**src/rtl/z80_print_pkg.sv**
```systemverilog
// Shared types and control codes for the Z80 print-port capture block.
package z80_print_pkg;

  typedef enum logic [1:0] {
    KIND_CHAR      = 2'd0,
    KIND_NEWLINE   = 2'd1,
    KIND_COPYRIGHT = 2'd2
  } kind_t;

  typedef enum logic [1:0] {
    ST_PASS  = 2'd0,
    ST_SKIP2 = 2'd1,
    ST_SKIP1 = 2'd2
  } filt_state_t;

  localparam logic [7:0] CODE_NEWLINE   = 8'd13;
  localparam logic [7:0] CODE_SKIP      = 8'd23;
  localparam logic [7:0] CODE_COPYRIGHT = 8'd127;
  localparam logic [7:0] CODE_SPACE     = 8'h20;

endpackage

```
**src/rtl/z80_print_fifo.sv**
```systemverilog
// Synchronous FIFO for filtered console entries; a push into a full FIFO is
// accepted only when a pop frees the head slot in the same cycle.
module z80_print_fifo #(
  parameter int DEPTH = 16,
  parameter int WIDTH = 10
) (
  input  logic             MCLK,
  input  logic             RESET,
  input  logic             push,
  input  logic [WIDTH-1:0] wdata,
  input  logic             pop,
  output logic [WIDTH-1:0] rdata,
  output logic             empty,
  output logic             push_ok
);

  localparam int AW = $clog2(DEPTH);

  logic [AW:0]      wr_ptr_r;
  logic [AW:0]      rd_ptr_r;
  logic [WIDTH-1:0] mem_r [DEPTH];
  logic             full_s;
  logic             pop_ok_s;

  assign empty    = (wr_ptr_r == rd_ptr_r);
  assign full_s   = (wr_ptr_r[AW] != rd_ptr_r[AW]) &&
                    (wr_ptr_r[AW-1:0] == rd_ptr_r[AW-1:0]);
  assign pop_ok_s = pop & ~empty;
  assign push_ok  = push & (~full_s | pop_ok_s);
  assign rdata    = mem_r[rd_ptr_r[AW-1:0]];

  // Storage and pointer update
  always_ff @(posedge MCLK or negedge RESET) begin
    if (!RESET) begin
      wr_ptr_r <= '0;
      rd_ptr_r <= '0;
      for (int i = 0; i < DEPTH; i++) begin
        mem_r[i] <= '0;
      end
    end else begin
      if (push_ok) begin
        mem_r[wr_ptr_r[AW-1:0]] <= wdata;
        wr_ptr_r <= wr_ptr_r + (AW+1)'(1);
      end
      if (pop_ok_s) begin
        rd_ptr_r <= rd_ptr_r + (AW+1)'(1);
      end
    end
  end

endmodule

```
**src/rtl/z80_print_capture.sv**
```systemverilog
// Z80 bus monitor: captures print-port writes, applies console control-code
// filtering, queues the results, and counts Z80 clocks until HALT.
module z80_print_capture
  import z80_print_pkg::*;
#(
  parameter logic [15:0] PRINT_ADDR = 16'h1234,
  parameter int          FIFO_DEPTH = 16
) (
  input  logic        MCLK,
  input  logic        RESET,
  input  logic        CLK,
  input  logic [15:0] ADDRESS,
  input  logic        ADDRESS_z,
  input  logic [7:0]  DATA_o,
  input  logic        DATA_z,
  input  logic        MREQ,
  input  logic        MREQ_z,
  input  logic        WR,
  input  logic        WR_z,
  input  logic        RFSH,
  input  logic        HALT,
  output logic [7:0]  out_data,
  output logic [1:0]  out_kind,
  output logic        out_valid,
  input  logic        out_ready,
  output logic        overflow,
  output logic [15:0] char_count,
  output logic [31:0] cyc_count,
  output logic        done
);

  logic        clk_r, clk_d_r, addr_z_r, data_z_r, mreq_r, mreq_z_r;
  logic        wr_r, wr_z_r, rfsh_r, halt_r, mwr_d_r;
  logic [15:0] addr_r;
  logic [7:0]  data_r;
  logic        mwr_s, event_s, rise_s;

  filt_state_t state_r, state_next_s;
  logic        push_s, push_ok_s, fifo_empty_s;
  logic [7:0]  push_data_s;
  kind_t       push_kind_s;
  logic [9:0]  fifo_rdata_s;

  logic        overflow_r, done_r;
  logic [15:0] char_count_r;
  logic [31:0] cyc_count_r;

  assign mwr_s   = ~mreq_r & ~mreq_z_r & ~wr_r & ~wr_z_r & rfsh_r & ~addr_z_r;
  assign event_s = mwr_s & ~mwr_d_r & (addr_r == PRINT_ADDR) & ~data_z_r;
  assign rise_s  = clk_r & ~clk_d_r;

  // Input sampling stage; idle strobes reset to their inactive-high level
  always_ff @(posedge MCLK or negedge RESET) begin
    if (!RESET) begin
      clk_r    <= 1'b0;
      clk_d_r  <= 1'b0;
      addr_r   <= 16'h0000;
      addr_z_r <= 1'b0;
      data_r   <= 8'h00;
      data_z_r <= 1'b0;
      mreq_r   <= 1'b1;
      mreq_z_r <= 1'b0;
      wr_r     <= 1'b1;
      wr_z_r   <= 1'b0;
      rfsh_r   <= 1'b1;
      halt_r   <= 1'b1;
      mwr_d_r  <= 1'b0;
    end else begin
      clk_r    <= CLK;
      clk_d_r  <= clk_r;
      addr_r   <= ADDRESS;
      addr_z_r <= ADDRESS_z;
      data_r   <= DATA_o;
      data_z_r <= DATA_z;
      mreq_r   <= MREQ;
      mreq_z_r <= MREQ_z;
      wr_r     <= WR;
      wr_z_r   <= WR_z;
      rfsh_r   <= RFSH;
      halt_r   <= HALT;
      mwr_d_r  <= mwr_s;
    end
  end

  // Filter state register
  always_ff @(posedge MCLK or negedge RESET) begin
    if (!RESET) begin
      state_r <= ST_PASS;
    end else begin
      state_r <= state_next_s;
    end
  end

  // Filter next-state and push decode; code 23 emits a space and eats two bytes
  always_comb begin
    state_next_s = state_r;
    push_s       = 1'b0;
    push_data_s  = 8'h00;
    push_kind_s  = KIND_CHAR;
    if (event_s) begin
      case (state_r)
        ST_PASS: begin
          push_s = 1'b1;
          if (data_r == CODE_NEWLINE) begin
            push_data_s = CODE_NEWLINE;
            push_kind_s = KIND_NEWLINE;
          end else if (data_r == CODE_SKIP) begin
            push_data_s  = CODE_SPACE;
            state_next_s = ST_SKIP2;
          end else if (data_r == CODE_COPYRIGHT) begin
            push_data_s = CODE_COPYRIGHT;
            push_kind_s = KIND_COPYRIGHT;
          end else begin
            push_data_s = data_r;
          end
        end
        ST_SKIP2: state_next_s = ST_SKIP1;
        ST_SKIP1: state_next_s = ST_PASS;
        default:  state_next_s = ST_PASS;
      endcase
    end else begin
      state_next_s = state_r;
    end
  end

  z80_print_fifo #(
    .DEPTH (FIFO_DEPTH),
    .WIDTH (10)
  ) u_fifo (
    .MCLK    (MCLK),
    .RESET   (RESET),
    .push    (push_s),
    .wdata   ({push_kind_s, push_data_s}),
    .pop     (out_ready),
    .rdata   (fifo_rdata_s),
    .empty   (fifo_empty_s),
    .push_ok (push_ok_s)
  );

  // Status counters; an edge coinciding with the first low HALT is not counted
  always_ff @(posedge MCLK or negedge RESET) begin
    if (!RESET) begin
      overflow_r   <= 1'b0;
      char_count_r <= 16'h0000;
      done_r       <= 1'b0;
      cyc_count_r  <= 32'h0000_0000;
    end else begin
      if (push_ok_s) begin
        char_count_r <= char_count_r + 16'd1;
      end
      if (push_s && !push_ok_s) begin
        overflow_r <= 1'b1;
      end
      if (!halt_r) begin
        done_r <= 1'b1;
      end
      if (rise_s && halt_r && !done_r) begin
        cyc_count_r <= cyc_count_r + 32'd1;
      end
    end
  end

  assign out_data   = fifo_rdata_s[7:0];
  assign out_kind   = fifo_rdata_s[9:8];
  assign out_valid  = ~fifo_empty_s;
  assign overflow   = overflow_r;
  assign char_count = char_count_r;
  assign cyc_count  = cyc_count_r;
  assign done       = done_r;

endmodule

```
**config.mk**
```make
export PLATFORM = asap7
export DESIGN_NAME = z80_print_capture
export DESIGN_NICKNAME = d
export VERILOG_FILES = /design/src/rtl/z80_print_pkg.sv /design/src/rtl/z80_print_fifo.sv /design/src/rtl/z80_print_capture.sv
export SDC_FILE = /design/constraint.sdc
export NUM_CORES = 1
export LEC_CHECK = 0
export ABC_AREA = 1
export BUFFER_PORTS_ARGS = -buffer_cell BUFx2_ASAP7_75t_R
export CAP_MARGIN = 15
export CORE_UTILIZATION = 30
export CORNER = WC
export CTS_BUF_LIST = BUFx8_ASAP7_75t_R BUFx16f_ASAP7_75t_R
export CTS_CLUSTER_SIZE = 14
export DETAILED_ROUTE_END_ITERATION = 6
export HOLD_SLACK_MARGIN = 15.0
export PLACE_DENSITY = 0.54
export SYNTH_ARGS = -nofsm -noshare
export SYNTH_HDL_FRONTEND = slang
export SYNTH_HIERARCHICAL = 1
export SYNTH_MINIMUM_KEEP_SIZE = 0
export SYNTH_SLANG_ARGS = --single-unit
```
**constraint.sdc**
```tcl
# times in ps, capacitances in fF
create_clock -name MCLK -period 570 [get_ports MCLK]
set_input_delay 114 -clock MCLK [delete_from_list [all_inputs] [get_ports MCLK]]
set_output_delay 114 -clock MCLK [all_outputs]
set_load 2 [all_outputs]
```
==> impl_metrics.json <==
{
  "path_class": "flop to output pin",
  "setup_viol": 11,
  "fin_worst_skew_ps": 14.7,
  "crit_chain": "BUFx6f, BUFx12f, BUFx12f, AO21x1, AO21x1, AOI21x1, OAI21x1, NAND2x1, BUFx3",
  "slowest_delay_ps": 108,
  "io_buffers": 96,
  "first_iter_violations": 241,
  "synth-main-ff-cell": "DFFASRHQNx1",
  "fp.dieH_um": 31.1,
  "fp.coreArea_um2": 838,
  "worst_pin_slew_ps": 208,
  "cts_tree": "built",
  "die_x_um": 31.1,
  "cp_max_fo": 5,
  "min_period_ps": 662,
  "vias": 15857,
  "critical_path_arrival_ps": 548,
  "vias_per_cell": 6.65,
  "ios": 97,
  "start_kind": "flop",
  "status": "complete, but fails checks",
  "critPathCaptureType": "output pin",
  "cts_made_buffers": 22,
  "cts-root-buf": "BUFx8",
  "slew_headroom_pct": 35.0,
  "finalHoldViolations": 0,
  "synth_cell_types": 38,
  "path_buf_inv": 4,
  "synth_area_um2": 253,
  "seq_area_frac_synth_pct": 38.5,
  "clk_pin_slew_ps": 20,
  "grt_pass1_wl_um": 8510,
  "grt.total_usage_pct": 6.90,
  "routedWlPerCell_um": 2.32,
  "grt_pass1_vias": 14960,
  "clock-sinks": 257,
  "nets": 2154,
  "finalSetupTns_ps": -891,
  "power_leakage_nw": 3000,
  "cpMaxStageDelayCell": "DFFASRHQNx1",
  "cap_violations": 0,
  "cts_buffer_depth": 3,
  "drv_slew": 0,
  "finalWirelength_um": 5530,
  "crit_required_ps": 456,
  "grt_max_degree": 57,
  "syn_to_final_growth_pct": 15.6,
  "wl_m3_um": 2630,
  "cts_max_level": 1,
  "utilization_pct": 34.9,
  "syn_avg_cell_area_um2": 0.151,
  "p_per_area_mw_per_mm2": 3500,
  "overflow": 0,
  "wl_m4_um": 371,
  "drtAntennaViolNets": 0,
  "hp-class": "input port to async pin",
  "fmax_ghz": 1.51,
  "yosys_register_bits": 257,
  "gp_congestion": 0.607,
  "cp_top_family": "buffers and inverters",
  "fp.dieArea_um2": 965,
  "setup_ws_ps": -92.3,
  "start_util_pct": 30.2,
  "worst_ir_drop_vdd_uv": 2430,
  "total_power_mw": 1.03,
  "synth_cells": 1679,
  "dp_hpwl_um": 3840,
  "layout_worst_path_cycle_share_pct": 116,
  "route.detailed.drc": 0,
  "antennaDiodeCount": 0,
  "yosysWarnings": 33,
  "first_pass_iters": 4,
  "violations": "negative setup slack",
  "layout-drive-gt1-share_pct": 27.7,
  "m2_length_um": 2440,
  "rsz0062_at_grt": "yes",
  "whs_ps": 19.1,
  "clk_latency_ps": 135,
  "row_count": 107,
  "async_flop_share_pct": 100
}
-- timing repair --
action / 4_1_cts / 5_1_grt
hold buffers: 68 / 0
endpoints found under the hold margin: 76 / 0
setup buffers: 11 / 5
gates resized for setup: 51 / 20
gates cloned: 4 / 0
pin swaps: 21 / 11
endpoints found under the setup margin: 77 / 123
-- sequential cells by signal, summed over array words and instances, names as in the netlist, 2 cells and up --
signal,cells
cyc_count,32
state_r,2
u_fifo/mem_r,160
char_count,16
addr_r,16
u_fifo/wr_ptr_r,5
u_fifo/rd_ptr_r,5
data_r,8
-- metal layers --
metal	vias up	track usage [%]	part of all wire, %
M1	5834	-	-
M7	-	0	0
M3	616	13.6	48
M6	0	0	0
M4	71	1.46	6.7
M5	0	0.722	1.5
M2	9336	17.9	44
-- worst reg2reg max path, stage delays in order, from the launching register on --
cell and delay (ps):
DFFASRHQNx1 108, BUFx6f 45, BUFx12f 29, BUFx4f 44, XOR2x1 46, NOR2x1 26, NAND2x2 25, OAI21x1 29
BUFx3 48, BUFx6f 53, OAI21x1 40, NAND2x2 26
-- cell usage in the layout, fill, tap and decap left out, types with 21 or more instances in the layout --
master	n
AND3x1	33
AO21x1	96
AOI21x1	50
BUFx16f	21
BUFx2	194
BUFx3	29
BUFx6f	32
DFFASRHQNx1	257
INVx1	249
NAND2x1	162
NAND2x2	137
NAND3x1	118
NAND3x2	49
NOR2x1	73
OAI21x1	205
TIEHIx1	257
XOR2x2	43
-- final timing paths --
kind,start,endpoint,slack (ps),cells past startpoint
max,u_fifo/rd_ptr_r[0],out_data[0],-92,9
min,RESET,u_fifo/mem_r[30],19,2
max reg2reg,u_fifo/rd_ptr_r[0],u_fifo/mem_r[157],11,11
min reg2reg,clk_r,clk_d_r,77,1
max in group asynchronous,RESET,u_fifo/mem_r[112],378,3
min in group MCLK,MREQ,mreq_r,32,3
-- synth_stat cells, types with 4 or more instances --
master / n / area (um^2)
AO21x1: 96 / 8.40
AND2x2: 17 / 1.49
OAI21x1: 205 / 23.9
AOI21x1: 50 / 5.83
BUFx6f: 15 / 2.19
OA21x2: 13 / 1.33
NAND3x2: 48 / 14.0
NAND3x1: 119 / 19.1
BUFx2: 54 / 3.94
XOR2x2: 43 / 6.90
AND3x1: 34 / 2.97
BUFx3: 24 / 2.10
NOR2x1: 77 / 6.74
NAND2x1: 165 / 14.4
INVx2: 7 / 0.408
DFFASRHQNx1: 257 / 97.4
NOR3x1: 9 / 1.44
XNOR2x1: 4 / 0.700
NAND2x2: 134 / 19.5
AOI22x1: 7 / 1.02
INVx1: 253 / 11.1
BUFx12f: 17 / 4.46
-- final cells by class --
cell class              instances  area (um^2)
clock buffers                  22         6.62
inverters                     262         11.9
clock inverters                 2        0.729
repair buffers                273         25.2
tie cells                     257         11.2
well taps                     268         7.81
flip-flops and latches        257         97.4
fillers                      3968          545
multi-input cells            1045          132
-- per-stage QoR --
step	instances	instance area, um^2	worst slack [ps]
after detailed placement	2274	276	-6.58
after global routing	2386	293	-102
after global placement	2274	276	-4.07
after CTS	2381	291	-85.9
final	2386	293	-92.3
after floorplan	1934	265	-27.4
-- logic make-up after synthesis --
logic type	count (synthesis)	share of synthesized area, %
buf+inv	375	9.76
flops	257	38.5
compound gates	371	16.0
other cells	2	0.0345
xor+xnor	53	3.40
simple gates	621	32.4
-- power by group --
part           switching [mW]  total, mW  leakage (nW)  internal (mW)
Combinational           0.234      0.403          2350          0.167
Clock                   0.161      0.357           151          0.197
Sequential            0.00613      0.265           501          0.258
Total                   0.400       1.03          3000          0.622
Power figures use the tool's default switching activity.
